## src/rtl/spi_flash_monitor.sv

```systemverilog
// Passive SPI flash bus decoder (single/dual/quad) feeding a valid/ready byte FIFO; SPI_MON_TIMESTAMP_EN adds per-byte cycle stamps.
// Latency: a completed byte reaches out_valid SYNC_STAGES+1 clk edges after its last sclk rise reaches the pins; no backpressure to the bus, bytes hitting a full FIFO are dropped and flagged.
module spi_flash_monitor #(
  parameter int SYNC_STAGES = 2,
  parameter int FIFO_DEPTH  = 4,
  parameter int IDX_W       = 8
) (
  input  logic             clk,
  input  logic             rst,
  input  logic             flash_sclk,
  input  logic             flash_csn,
  input  logic [3:0]       flash_d,
  input  logic [1:0]       lane_mode,
  output logic             out_valid,
  input  logic             out_ready,
  output logic [7:0]       out_data,
  output logic [IDX_W-1:0] out_index,
  output logic             out_first,
`ifdef SPI_MON_TIMESTAMP_EN
  output logic [15:0]      out_stamp,
`endif
  output logic             busy,
  output logic [15:0]      txn_count,
  output logic             overflow,
  output logic             partial_err,
  input  logic             clear
);
  localparam logic [1:0] ST_IDLE = 2'd0;
  localparam logic [1:0] ST_SKIP = 2'd1;
  localparam logic [1:0] ST_CMD  = 2'd2;
  localparam logic [1:0] ST_DATA = 2'd3;
  localparam int PTR_W = $clog2(FIFO_DEPTH);
  localparam logic [PTR_W:0] FULL_CNT = (PTR_W+1)'(FIFO_DEPTH);
`ifdef SPI_MON_TIMESTAMP_EN
  localparam int ENT_W = 25 + IDX_W;
`else
  localparam int ENT_W = 9 + IDX_W;
`endif

  logic [SYNC_STAGES-1:0]      sclk_sync_q, sclk_sync_d, csn_sync_q, csn_sync_d;
  logic [SYNC_STAGES-1:0][3:0] d_sync_q, d_sync_d;
  logic [SYNC_STAGES:0]        live_q, live_d;
  logic                        prev_sclk_q, prev_csn_q;
  logic [1:0]                  state_q, state_d, mode_q, mode_d, eff_mode;
  logic [2:0]                  bit_cnt_q, bit_cnt_d;
  logic [6:0]                  shift_q, shift_d;
  logic [IDX_W-1:0]            idx_q, idx_d;
  logic [15:0]                 txn_q, txn_d;
  logic                        ovf_q, ovf_d, part_q, part_d;
  logic [PTR_W-1:0]            wr_ptr_q, wr_ptr_d, rd_ptr_q, rd_ptr_d;
  logic [PTR_W:0]              cnt_q, cnt_d;
  logic [ENT_W-1:0]            mem_q [FIFO_DEPTH];
  logic [ENT_W-1:0]            wr_ent, head;
  logic                        sclk_s, csn_s, start_ev, end_ev, rise_ev;
  logic [3:0]                  d_s, step, bit_sum;
  logic [7:0]                  byte_nxt;
  logic                        push, push_first, txn_inc, part_set, pop, full, wr_en, drop;
`ifdef SPI_MON_TIMESTAMP_EN
  logic [15:0]                 stamp_q, stamp_d;
`endif

  assign sclk_s = sclk_sync_q[SYNC_STAGES-1];
  assign csn_s  = csn_sync_q[SYNC_STAGES-1];
  assign d_s    = d_sync_q[SYNC_STAGES-1];

  // live_q tracks which stages hold real bus samples since reset, so a csn
  // already low at reset release reads as SKIP rather than a fresh start.
  assign start_ev = prev_csn_q & ~csn_s & live_q[SYNC_STAGES];
  assign end_ev   = ~prev_csn_q & csn_s;
  assign rise_ev  = ~prev_sclk_q & sclk_s & ~csn_s;

  always_comb begin
    sclk_sync_d = {sclk_sync_q[SYNC_STAGES-2:0], flash_sclk};
    csn_sync_d  = {csn_sync_q[SYNC_STAGES-2:0], flash_csn};
    d_sync_d    = {d_sync_q[SYNC_STAGES-2:0], flash_d};
    live_d      = {live_q[SYNC_STAGES-1:0], 1'b1};
  end

  always_comb begin
    eff_mode = (state_q == ST_CMD) ? 2'd0 : mode_q;
    case (eff_mode)
      2'd1:    begin step = 4'd2; byte_nxt = {shift_q[5:0], d_s[1:0]}; end
      2'd2:    begin step = 4'd4; byte_nxt = {shift_q[3:0], d_s}; end
      default: begin step = 4'd1; byte_nxt = {shift_q[6:0], d_s[0]}; end
    endcase
    bit_sum = {1'b0, bit_cnt_q} + step;
  end

  always_comb begin
    state_d    = state_q;
    mode_d     = mode_q;
    bit_cnt_d  = bit_cnt_q;
    shift_d    = shift_q;
    idx_d      = idx_q;
    push       = 1'b0;
    push_first = 1'b0;
    txn_inc    = 1'b0;
    part_set   = 1'b0;
    case (state_q)
      ST_IDLE: begin
        if (start_ev) begin
          state_d   = ST_CMD;
          bit_cnt_d = 3'd0;
          idx_d     = '0;
          mode_d    = (lane_mode == 2'd3) ? 2'd0 : lane_mode;
        end else if (!csn_s) begin
          state_d = ST_SKIP;
        end
      end
      ST_SKIP: begin
        if (csn_s) state_d = ST_IDLE;
      end
      default: begin
        if (end_ev) begin
          state_d  = ST_IDLE;
          txn_inc  = 1'b1;
          part_set = (bit_cnt_q != 3'd0);
        end else if (rise_ev) begin
          shift_d   = byte_nxt[6:0];
          bit_cnt_d = bit_sum[2:0];
          if (bit_sum[3]) begin
            push       = 1'b1;
            push_first = (state_q == ST_CMD);
            state_d    = ST_DATA;
            if (idx_q != '1) idx_d = idx_q + 1'b1;
          end
        end
      end
    endcase
  end

  always_comb begin
    pop      = out_valid & out_ready;
    full     = (cnt_q == FULL_CNT);
    wr_en    = push & (~full | pop);
    drop     = push & full & ~pop;
    wr_ptr_d = wr_en ? wr_ptr_q + 1'b1 : wr_ptr_q;
    rd_ptr_d = pop ? rd_ptr_q + 1'b1 : rd_ptr_q;
    cnt_d    = cnt_q + {{PTR_W{1'b0}}, wr_en} - {{PTR_W{1'b0}}, pop};
    // A flag-setting event in the same cycle as clear takes priority.
    ovf_d    = (ovf_q & ~clear) | drop;
    part_d   = (part_q & ~clear) | part_set;
    txn_d    = (clear ? 16'd0 : txn_q) + {15'd0, txn_inc};
  end

`ifdef SPI_MON_TIMESTAMP_EN
  assign stamp_d = stamp_q + 16'd1;
  assign wr_ent  = {stamp_q, push_first, idx_q, byte_nxt};
`else
  assign wr_ent  = {push_first, idx_q, byte_nxt};
`endif

  always_ff @(posedge clk) begin
    if (rst) begin
      sclk_sync_q <= '0;
      csn_sync_q  <= '1;
      d_sync_q    <= '0;
      live_q      <= '0;
      prev_sclk_q <= 1'b0;
      prev_csn_q  <= 1'b1;
      state_q     <= ST_IDLE;
      mode_q      <= 2'd0;
      bit_cnt_q   <= 3'd0;
      shift_q     <= '0;
      idx_q       <= '0;
      txn_q       <= '0;
      ovf_q       <= 1'b0;
      part_q      <= 1'b0;
      wr_ptr_q    <= '0;
      rd_ptr_q    <= '0;
      cnt_q       <= '0;
`ifdef SPI_MON_TIMESTAMP_EN
      stamp_q     <= '0;
`endif
    end else begin
      sclk_sync_q <= sclk_sync_d;
      csn_sync_q  <= csn_sync_d;
      d_sync_q    <= d_sync_d;
      live_q      <= live_d;
      prev_sclk_q <= sclk_s;
      prev_csn_q  <= csn_s;
      state_q     <= state_d;
      mode_q      <= mode_d;
      bit_cnt_q   <= bit_cnt_d;
      shift_q     <= shift_d;
      idx_q       <= idx_d;
      txn_q       <= txn_d;
      ovf_q       <= ovf_d;
      part_q      <= part_d;
      wr_ptr_q    <= wr_ptr_d;
      rd_ptr_q    <= rd_ptr_d;
      cnt_q       <= cnt_d;
`ifdef SPI_MON_TIMESTAMP_EN
      stamp_q     <= stamp_d;
`endif
    end
  end

  always_ff @(posedge clk) begin
    if (wr_en) mem_q[wr_ptr_q] <= wr_ent;
  end

  assign head        = mem_q[rd_ptr_q];
  assign out_valid   = (cnt_q != '0);
  assign out_data    = out_valid ? head[7:0] : 8'd0;
  assign out_index   = out_valid ? head[8 +: IDX_W] : '0;
  assign out_first   = out_valid & head[8+IDX_W];
`ifdef SPI_MON_TIMESTAMP_EN
  assign out_stamp   = out_valid ? head[ENT_W-1 -: 16] : 16'd0;
`endif
  assign busy        = (state_q == ST_CMD) || (state_q == ST_DATA);
  assign txn_count   = txn_q;
  assign overflow    = ovf_q;
  assign partial_err = part_q;
endmodule

```

## config.mk

```make
export PLATFORM = ihp-sg13g2
export DESIGN_NAME = spi_flash_monitor
export DESIGN_NICKNAME = d
export VERILOG_FILES = /design/src/rtl/spi_flash_monitor.sv
export SDC_FILE = /design/constraint.sdc
export NUM_CORES = 1
export LEC_CHECK = 0
export BUFFER_PORTS_ARGS = -buffer_cell sg13g2_buf_1
export CAP_MARGIN = 30
export CORE_ASPECT_RATIO = 2
export CORE_UTILIZATION = 55
export CTS_CLUSTER_DIAMETER = 100
export DETAILED_ROUTE_END_ITERATION = 6
export GPL_TIMING_DRIVEN = 0
export PLACE_DENSITY = 0.88
export SLEW_MARGIN = 10
export SYNTH_ARGS = -nofsm -noshare
export SYNTH_HDL_FRONTEND = slang
export SYNTH_SLANG_ARGS = --single-unit
```

## constraint.sdc

```tcl
create_clock -name clk -period 2.7 [get_ports clk]
set_input_delay 0.54 -clock clk [delete_from_list [all_inputs] [get_ports clk]]
set_output_delay 0.54 -clock clk [all_outputs]
set_load 0.005 [all_outputs]
```

==> results of run 1 <==
[through the flow]
| step | std cells | setup WS, ps | utilization [%] | area, sq um |
|---|---|---|---|---|
| floorplan | 776 | 1240 | - | 13100 |
| global placement | 822 | 996 | 62.0 | 13500 |
| detailed placement | 852 | 697 | 63.0 | 13700 |
| CTS | 907 | 298 | 70.0 | 15200 |
| global route | 907 | 224 | 70.0 | 15200 |
| finish | 907 | 351 | 70.0 | 15200 |
[logic make-up (layout without fill, tap and decap cells)]
family	after synthesis	count (layout)	synth area share, %
flops	134	134	53.9
xor+xnor	16	16	1.91
simple gates	247	247	18.2
compound gates	117	117	9.31
other cells	1	134	0.0596
buf+inv	75	206	5.99
mux	53	53	10.7
[metal layers]
layer / routed length [um] / global-route usage, %
Metal2: 13500 / 27.0
Metal3: 7720 / 10.9
Metal4: 1270 / 0.355
Metal5: 7 / 0
[cells in the mapped netlist, drive strengths merged]
library cell  number
nand2             65
tiehi              1
and4               3
and3               5
nor2              44
dfrbpq           134
nand2b            18
xnor2              9
nor4               5
or2                7
xor2               7
nand3             14
nand3b             5
buf               57
a22oi              4
or4                1
inv               18
a21o               7
mux4              17
mux2              36
a221oi             6
nor3              16
o21ai             64
and2               5
nor2b             44
or3                5
nand4             10
a21oi             36
[layout by cell type (no fill, tap or decap), types with 2 or more instances in the layout]
| cell type | netlist | layout |
|---|---|---|
| a21o_1 | 6 | 6 |
| a21oi_1 | 35 | 35 |
| a221oi_1 | 6 | 6 |
| a22oi_1 | 4 | 4 |
| and2_1 | 5 | 5 |
| and3_1 | 4 | 4 |
| and4_1 | 3 | 3 |
| buf_1 | 29 | 105 |
| buf_16 | 1 | 17 |
| buf_2 | 8 | 8 |
| buf_4 | 16 | 16 |
| buf_8 | 3 | 36 |
| dfrbpq_1 | 134 | 134 |
| inv_1 | 18 | 24 |
| mux2_1 | 36 | 36 |
| mux4_1 | 17 | 17 |
| nand2_1 | 63 | 63 |
| nand2_2 | 2 | 2 |
| nand2b_1 | 18 | 18 |
| nand3_1 | 14 | 14 |
| nand3b_1 | 5 | 5 |
| nand4_1 | 10 | 10 |
| nor2_1 | 42 | 42 |
| nor2_2 | 2 | 2 |
| nor2b_1 | 43 | 43 |
| nor3_1 | 14 | 14 |
| nor3_2 | 2 | 2 |
| nor4_1 | 2 | 2 |
| nor4_2 | 3 | 3 |
| o21ai_1 | 64 | 64 |
| or2_1 | 7 | 7 |
| or3_1 | 5 | 5 |
| tiehi | 1 | 134 |
| xnor2_1 | 9 | 9 |
| xor2_1 | 7 | 7 |
[worst paths after layout]
kind               startpoint            to  slack, ps  cells past startpoint
setup reg to reg   state_q[1]   mem_q[3][2]        870                     11
setup / recovery    flip-flop  out_index[2]        350                      6
hold reg to reg   d_sync_d[4]        d_s[0]        260                      1
hold / removal    d_sync_d[4]        d_s[0]        260                      1
[worst max-delay path, cell delays in order, from the launching register on]
cell and delay, ps:
dfrbpq_1 170, buf_2 200, buf_2 190, buf_1 390, mux4_1 340, nor2b_1 80, buf_1 80
[where the power goes]
| part | internal [mW] | switching, mW |
|---|---|---|
| Combinational | 0.0177 | 0.0471 |
| Sequential | 2.70 | 0.00354 |
| Clock | 1.76 | 0.736 |
| Total | 4.47 | 0.786 |
[area by class of cell]
class	instances	area (sq um)	area share, %
tie cells	134	973	6.38
repair buffers	76	552	3.62
multi-input cells	433	4880	32.0
clock inverters	6	32.7	0.214
clock buffers	49	1500	9.87
inverters	18	98.0	0.643
flip-flops and latches	134	6560	43.1
plain buffers	57	631	4.14
[registers in the layout (all words and copies together), names as in the netlist, named ones only]
register     cells
bit_cnt_q        3
cnt_q            3
csn_sync_q       2
d_s              4
d_sync_d         4
idx_q            8
live_q           3
mem_q           68
mode_q           2
overflow         1
partial_err      1
prev_csn_q       1
prev_sclk_q      1
rd_ptr_q         2
sclk_sync_q      2
shift_q          7
state_q          2
txn_count       16
wr_ptr_q         2
==> results by group, run 1 <==
Pwr
  • Leakage: 507 nW
  • Pwr dens: 345 mW/mm^2
  • Tot Pwr: 5.26 mW
  • Peak supply drop: 12.0 mV

Timing
  • RSZ-0062 raised after global routing: no
  • Worst Hold Slack: 256 ps
  • F_max: 426 MHz
  • Layout Skew: 8.48 ps
  • Final Hold Viols: 0
  • Final setup violation count: 0
  • Post-route setup TNS: 0 ps
  • Pins over their fanout limit: 1
  • Tmin final: 2350 ps
  • Slew margin rel.: 81.9%
  • Worst-Margin Slew: 454 ps
  • Final period util: between 80% and 90%
  • Final slew viol count: 0

Detailed routing
  • DR vias/cell: 5.84
  • Via count: 5300
  • Initial DRT Pass Iterations: 5
  • Post-route ant nets: 0
  • 1st-iter DRT viols: 361
  • Drt total wl: roughly 22000 um
  • Avg WL per Cell: 24.8 um
  • DR DRC count: 0

Synthesis
  • Yosys top cell area share: 53.9%
  • Register area share after synthesis: between 50% and 60%
  • Mapped Area: 0.0122 sq mm
  • Synthesis-stage register bit count: 134
  • Yosys cell types: 40
  • Top post-synthesis cells by area: dfrbpq_1, mux2_1, mux4_1
  • Avg Cell Area, Syn: about 19 sq um
  • Largest area contributor in the netlist: dfrbpq_1
  • Syn Inst Count: 643
  • Yosys warns: 1

Clocking
  • Setup bufs post-CTS: 0
  • Clock transition at path regs: 30 ps
  • Htree depth: 5
  • Hold_buf cts: 0
  • Clock root buffer: buf_8
  • Clock sink count: ~130
  • Clk buf depth: 3
  • Cts bufs inserted: 49
  • Clock tree from TritonCTS: done
  • Skew-Pair Late Insertion Delay: 370 ps
  • Post-CTS sizing: 0

Finish
  • Share of cells above drive strength 1: 9.92%
  • Antenna diodes: 0
  • Nets@finish: 915
  • Area Growth Syn to Fin: 25.1%
  • FILL cells: just under 1000

Flow run
  • Max-capacitance violation count: 0

GRT
  • Largest net degree at the start of global routing: 17
  • GRT overflow: 0
  • Total track usage: 9.11%
  • Vias in the first global route: approximately 5200
  • First-pass GRT wire length: 35200 um
  • Antenna violations before repair: 0

Run status
  • Status: complete, but fails checks
  • Violated checks: fanout limit

Floorplanning
  • Die ar.: 0.0344 sq mm
  • TAP cells: 0
  • Die width: 140 um
  • I/O Pins: 49
  • Initial core utilization: 56.0%
  • Die H: 245 um
  • # rows: 55
  • Core region area: between 0.02 and 0.025 sq mm

Hold path
  • Worst hold path class: reg2reg

Placement
  • Post-DP HPWL: 16600 um
  • Final GP Congestion: ~0.50
  • Port buffer count: 46

Worst setup path
  • Crit Path Max Fanout: 8
  • WP data required: 2160 ps
  • CP Data Arrival Time: 1810 ps
  • Critical path startpoint category: flip-flop
  • Crit Path Category: reg2out
  • Worst setup EP type: output pin
Power figures use the tool's default switching activity.
==> run 2: changes to the inputs <==
CTS_BUF_LIST = sg13g2_buf_4   (was not set)
==> results by group, run 2 (synthesized netlist as in run 1, its figures left out) <==
Timing
  • Final setup violation count: 0 (unchanged)
  • Post-route setup TNS: 0 ps (unchanged)
  • Tmin final: 2390 ps (was 2350 ps)
  • Final slew viol count: 0 (unchanged)
  • Slew margin rel.: 81.3% (was 81.9%)
  • Final Hold Viols: 0 (unchanged)
  • F_max: 418 MHz (was 426 MHz)
  • Pins over their fanout limit: 1 (unchanged)
  • Layout Skew: 11.6 ps (was 8.48 ps)
  • RSZ-0062 raised after global routing: no (unchanged)
  • Worst-Margin Slew: 470 ps (was 454 ps)
  • Final period util: 88.5% (was 87.0%)

GRT
  • First-pass GRT wire length: 34400 um (was 35200 um)
  • Antenna violations before repair: 0 (unchanged)
  • Largest net degree at the start of global routing: 17 (unchanged)
  • Total track usage: 8.87% (was 9.11%)
  • Metal3 Track Usage GR: 10.9% (about the same)
  • GRT Metal2 Usage: 25.7% (was 27.0%)
  • GRT overflow: 0 (unchanged)
  • Metal4 Usage GRT: 0.605% (was 0.355%)
  • Layer with the highest usage: Metal2 (unchanged)
  • Vias in the first global route: 5165 (was 5232)

Floorplanning
  • Initial core utilization: 56.0% (unchanged)
  • Die ar.: 0.0344 sq mm (unchanged)
  • # rows: 55 (unchanged)
  • I/O Pins: 49 (unchanged)
  • TAP cells: 0 (unchanged)
  • Die width: 140 um (unchanged)
  • Core region area: 0.0218 sq mm (unchanged)
  • Die H: 245 um (unchanged)

Detailed routing
  • Via count: 5269 (was 5300)
  • Avg WL per Cell: 24.1 um (was 24.8 um)
  • DR DRC count: 0 (unchanged)
  • Initial DRT Pass Iterations: 5 (unchanged)
  • DR vias/cell: 5.81 (was 5.84)
  • Drt total wl: 21800 um (was 22500 um)
  • 1st-iter DRT viols: 345 (was 361)
  • Post-route ant nets: 0 (unchanged)

Finish
  • Top reg by flops: mem_q (unchanged)
  • Most frequent cells in the layout: dfrbpq_1, tiehi, buf_1 (unchanged)
  • Multi-input gate area: 0.00488 sq mm (unchanged)
  • FILL cells: 1076 (was 976)
  • Nets@finish: 915 (unchanged)
  • Area Growth Syn to Fin: 18.6% (was 25.1%)
  • Sequential Area: 0.00656 sq mm (unchanged)
  • Util after Layout: 66.4% (was 70.0%)
  • Antenna diodes: 0 (unchanged)
  • Max FFs per register: 68 (unchanged)
  • Share of cells above drive strength 1: 9.92% (unchanged)

Clocking
  • Setup bufs post-CTS: 0 (unchanged)
  • Clock sink count: 134 (unchanged)
  • Clk buf depth: 3 (unchanged)
  • Hold_buf cts: 0 (unchanged)
  • Clock tree from TritonCTS: done (unchanged)
  • Htree depth: 5 (unchanged)
  • Clock transition at path regs: 40 ps (was 30 ps)
  • Cts bufs inserted: 49 (unchanged)
  • Post-CTS sizing: 0 (unchanged)
  • Skew-Pair Late Insertion Delay: 390 ps (was 370 ps)
  • Clock root buffer: buf_4 (was buf_8)

Worst setup path
  • CP Data Arrival Time: 1850 ps (was 1810 ps)
  • WP data required: 2160 ps (about the same)
  • Crit Path Category: reg2out (unchanged)
  • Crit Path Max Fanout: 8 (unchanged)
  • Worst setup EP type: output pin (unchanged)
  • Critical path startpoint category: flip-flop (unchanged)

Flow run
  • Max-capacitance violation count: 0 (unchanged)

Run status
  • Violated checks: fanout limit (unchanged)
  • Status: complete, but fails checks (unchanged)

Pwr
  • Leakage: 521 nW (was 507 nW)
  • Pwr dens: 274 mW/mm^2 (was 345 mW/mm^2)
  • Tot Pwr: 3.95 mW (was 5.26 mW)
  • Peak supply drop: 4.13 mV (was 12.0 mV)

Placement
  • Final GP Congestion: 0.505 (unchanged)
  • Post-DP HPWL: 16600 um (unchanged)
  • Port buffer count: 46 (unchanged)

Hold path
  • Worst hold path class: reg2reg (unchanged)
run 2: stage by stage:
stage	hold slack (ps)	std cells	setup WS (ps)	area [sq um]
2_1_floorplan	246	776	1240	13100
3_3_place_gp	248	822	996	13500
3_5_place_dp	250	852	697	13700
4_1_cts	260	907	274	14400
5_1_grt	261	907	183	14400
6_report	255	907	310	14400
run 2: worst paths after layout:
check	end	slack [ps]	from	depth (start not counted)
worst max register to register	mem_q[0][1]	880	state_q[1]	10
worst min-delay path	sclk_sync_q[1]	260	sclk_sync_q[0]	1
worst min register to register	sclk_sync_q[1]	260	sclk_sync_q[0]	1
worst max-delay path	out_index[2]	310	flip-flop	6
run 2: where the power goes:
group | switching, mW | total (mW) | internal, mW
logic | 0.0459 | 0.0637 | 0.0177
registers | 0.00324 | 2.69 | 2.69
clock network | 0.529 | 1.20 | 0.667
run 2: routing by layer:
metal	vias to the layer above	wire length, um	share of wire [%]
Metal1	2721	-	-
Metal2	2361	13000	59
Metal3	187	7640	35
Metal4	0	1230	5.7
Metal5	-	0	0
run 2: cell type report:
cell class	count	area share, %
multi-input cells	433	33.8
repair buffers	76	3.82
clock buffers	49	4.93
inverters	18	0.678
clock inverters	6	0.226
tie cells	134	6.73
flip-flops and latches	134	45.5
plain buffers	57	4.37
run 2: worst max-delay path: stages, from the launching register on:
cell,delay (ps)
dfrbpq_1,170
buf_2,200
buf_2,190
buf_1,400
mux4_1,340
nor2b_1,80
buf_1,80
==> run 3: changes to the inputs <==
ABC_AREA = 1   (was not set)
PLACE_DENSITY = 0.89   (was 0.88)
==> results by group, run 3 <==
Detailed routing
  • DR DRC count: 0 (unchanged)
  • DR vias/cell: 5.68 (was 5.81)
  • Wire length on Metal4: 2030 um (was 1230 um)
  • 1st-iter DRT viols: 440 (was 345)
  • DR top layer: Metal5 (was Metal4)
  • Initial DRT Pass Iterations: 5 (unchanged)
  • Drt total wl: 22500 um (was 21800 um)
  • Via count: 5647 (was 5269)
  • DRT Metal2 WL: 13000 um (about the same)
  • Avg WL per Cell: 22.7 um (was 24.1 um)
  • Post-route ant nets: 0 (unchanged)
  • Wire length on Metal3: 7450 um (was 7640 um)

Pwr
  • Pwr dens: 324 mW/mm^2 (was 274 mW/mm^2)
  • Leakage: 462 nW (was 521 nW)
  • Peak supply drop: 4.33 mV (was 4.13 mV)

Floorplanning
  • # rows: 53 (was 55)
  • Die ar.: 0.0329 sq mm (was 0.0344 sq mm)
  • I/O Pins: 49 (unchanged)
  • TAP cells: 0 (unchanged)
  • Die H: 240 um (was 245 um)
  • Initial core utilization: 56.5% (was 56.0%)
  • Die width: 137 um (was 140 um)
  • Core region area: 0.0204 sq mm (was 0.0218 sq mm)

Finish
  • Antenna diodes: 0 (unchanged)
  • Share of cells above drive strength 1: 8.15% (was 9.92%)
  • Top reg by flops: mem_q (unchanged)
  • Util after Layout: 67.8% (was 66.4%)
  • Finished Layout Cells: 994 (was 907)
  • Most frequent cells in the layout: dfrbpq_1, tiehi, buf_1 (unchanged)
  • Area Growth Syn to Fin: 20.0% (was 18.6%)
  • Nets@finish: 1002 (was 915)
  • Max FFs per register: 68 (unchanged)

Worst setup path
  • Reg2Reg Depth: 20 (was 10)
  • Reg-to-Reg End: mem_q[1][3] (was mem_q[0][1])
  • WP buf/inv: 6 (was 4)
  • Crit Path Max Fanout: 8 (unchanged)
  • Slowest-stage cell, CP: buf_1 (unchanged)
  • CP Data Arrival Time: 1730 ps (was 1850 ps)
  • Worst path depth: 9 (was 6)
  • Crit path largest cell delay: 200 ps (was 400 ps)
  • Worst reg2reg startpoint: state_q[1] (unchanged)
  • Critical path startpoint category: flip-flop (unchanged)
  • Worst Setup EP: out_data[5] (was out_index[2])
  • Crit path cell chain: buf_1 > buf_1 > inv_1 > buf_1 > buf_1 > nand2b_1 > nand3_1 > a21oi_1 > buf_1 (was buf_2 > buf_2 > buf_1 > mux4_1 > nor2b_1 > buf_1)
  • Worst setup EP type: output pin (unchanged)
  • Crit path max-delay family: buffers and inverters (unchanged)
  • Crit Path Category: reg2out (unchanged)
  • WP data required: 2160 ps (about the same)
  • Cell mode on critical path: buf_1
  • R2R Setup Slk: 510 ps (was 880 ps)

Run status
  • Violated checks: fanout limit (unchanged)
  • Status: complete, but fails checks (unchanged)

Clocking
  • Clock transition at path regs: 40 ps (about the same)
  • Cts bufs inserted: 49 (unchanged)
  • Htree depth: 5 (unchanged)
  • Clock root buffer: buf_4 (unchanged)
  • Clock sink count: 134 (unchanged)
  • Clk buf depth: 3 (unchanged)
  • Post-CTS sizing: 0 (unchanged)
  • Hold_buf cts: 0 (unchanged)
  • Setup bufs post-CTS: 0 (unchanged)
  • Skew-Pair Late Insertion Delay: 390 ps (about the same)
  • Clock tree from TritonCTS: done (unchanged)

GRT
  • Total track usage: 9.69% (was 8.87%)
  • Vias in the first global route: 5506 (was 5165)
  • First-pass GRT wire length: 36000 um (was 34400 um)
  • GRT overflow: 0 (unchanged)
  • Largest net degree at the start of global routing: 17 (unchanged)
  • Antenna violations before repair: 0 (unchanged)

Timing
  • Slew margin rel.: 85.0% (was 81.3%)
  • Setup slack after layout: 433 ps (was 310 ps)
  • RSZ-0062 raised after global routing: no (unchanged)
  • Worst-Margin Slew: 375 ps (was 470 ps)
  • Final setup violation count: 0 (unchanged)
  • Pins over their fanout limit: 1 (unchanged)
  • Final period util: 84.0% (was 88.5%)
  • Final Hold Viols: 0 (unchanged)
  • Post-route setup TNS: 0 ps (unchanged)
  • Final slew viol count: 0 (unchanged)
  • Layout Skew: 9.06 ps (was 11.6 ps)
  • Worst Hold Slack: 257 ps (was 255 ps)
  • Tmin final: 2270 ps (was 2390 ps)
  • F_max: 441 MHz (was 418 MHz)

Placement
  • Post-DP HPWL: 17700 um (was 16600 um)
  • Post-place setup slack: 572 ps (was 697 ps)
  • Port buffer count: 46 (unchanged)
  • DP Cell Count: 939 (was 852)
  • Final GP Congestion: 0.508 (was 0.505)

Synthesis
  • Syn Inst Count: 724 (was 643)
  • Yosys warns: 1 (unchanged)
  • Top post-synthesis cells by area: dfrbpq_1, a21oi_1, o21ai_1 (was dfrbpq_1, mux2_1, mux4_1)
  • Count leader, synth: dfrbpq_1 (unchanged)
  • Register area share after synthesis: 57.0% (was 53.9%)
  • Post-synth top cells: dfrbpq_1, a21oi_1, nand2_1 (was dfrbpq_1, o21ai_1, nand2_1)
  • Synthesis-stage register bit count: 134 (unchanged)
  • Main flop type after synthesis: dfrbpq_1 (unchanged)
  • Yosys cell types: 28 (was 40)
  • Mapped Area: 0.0115 sq mm (was 0.0122 sq mm)
  • Yosys top cell area share: 57.0% (was 53.9%)
  • Largest area contributor in the netlist: dfrbpq_1 (unchanged)
  • Avg Cell Area, Syn: 15.9 sq um (was 18.9 sq um)

Flow run
  • Max-capacitance violation count: 0 (unchanged)

Hold path
  • Worst hold path class: reg2reg (unchanged)
-- run 3: cell families after synthesis --
| kind of cell | share of synthesized area, % |
|---|---|
| AND/OR/NAND/NOR | 20.5 |
| AO/OA/AOI/OAI | 15.0 |
| flip-flops | 57.0 |
| buffers and inverters | 7.15 |
| XOR/XNOR | 0.378 |
| other | 0.0630 |
-- run 3: metrics by stage --
step / total power [mW] / area, sq um
2_1_floorplan: 3.11 / 12500
3_3_place_gp: 3.26 / 12800
3_5_place_dp: 3.32 / 13100
4_1_cts: 4.48 / 13800
5_1_grt: 4.65 / 13800
6_report: 4.47 / 13800
-- run 3: worst min-delay path by stage --
stage / start / endpoint / slack (ps) / cells after the start
floorplan: d_sync_d[4] / d_s[0] / 250 / 1
global placement: live_q[1] / live_q[2] / 250 / 1
detailed placement: d_sync_d[4] / d_s[0] / 250 / 1
CTS: d_sync_d[5] / d_s[1] / 260 / 1
global route: flash_d[0] / d_sync_d[4] / 260 / 2
finish: d_sync_d[5] / d_s[1] / 260 / 1
-- run 3: layout make-up --
type,instances,area (sq um)
tie,134,973
buffer,45,401
multi-input combinational,468,4130
clock inverter,6,32.7
clock buffer,49,711
timing repair buffer,82,595
fill,1041,6560
sequential,134,6560
inverter,76,423
-- run 3: power by group --
| group | total, mW | internal (mW) | switching (mW) |
|---|---|---|---|
| combinational | 0.534 | 0.169 | 0.365 |
| sequential | 2.76 | 2.74 | 0.0196 |
| clock | 1.18 | 0.667 | 0.512 |
-- run 3: per-layer routing --
layer / vias up / GRT usage, %
Metal4: 2 / 0.886
Metal3: 288 / 11.4
Metal2: 2473 / 29.0
Metal1: 2884 / -
Metal5: - / 0
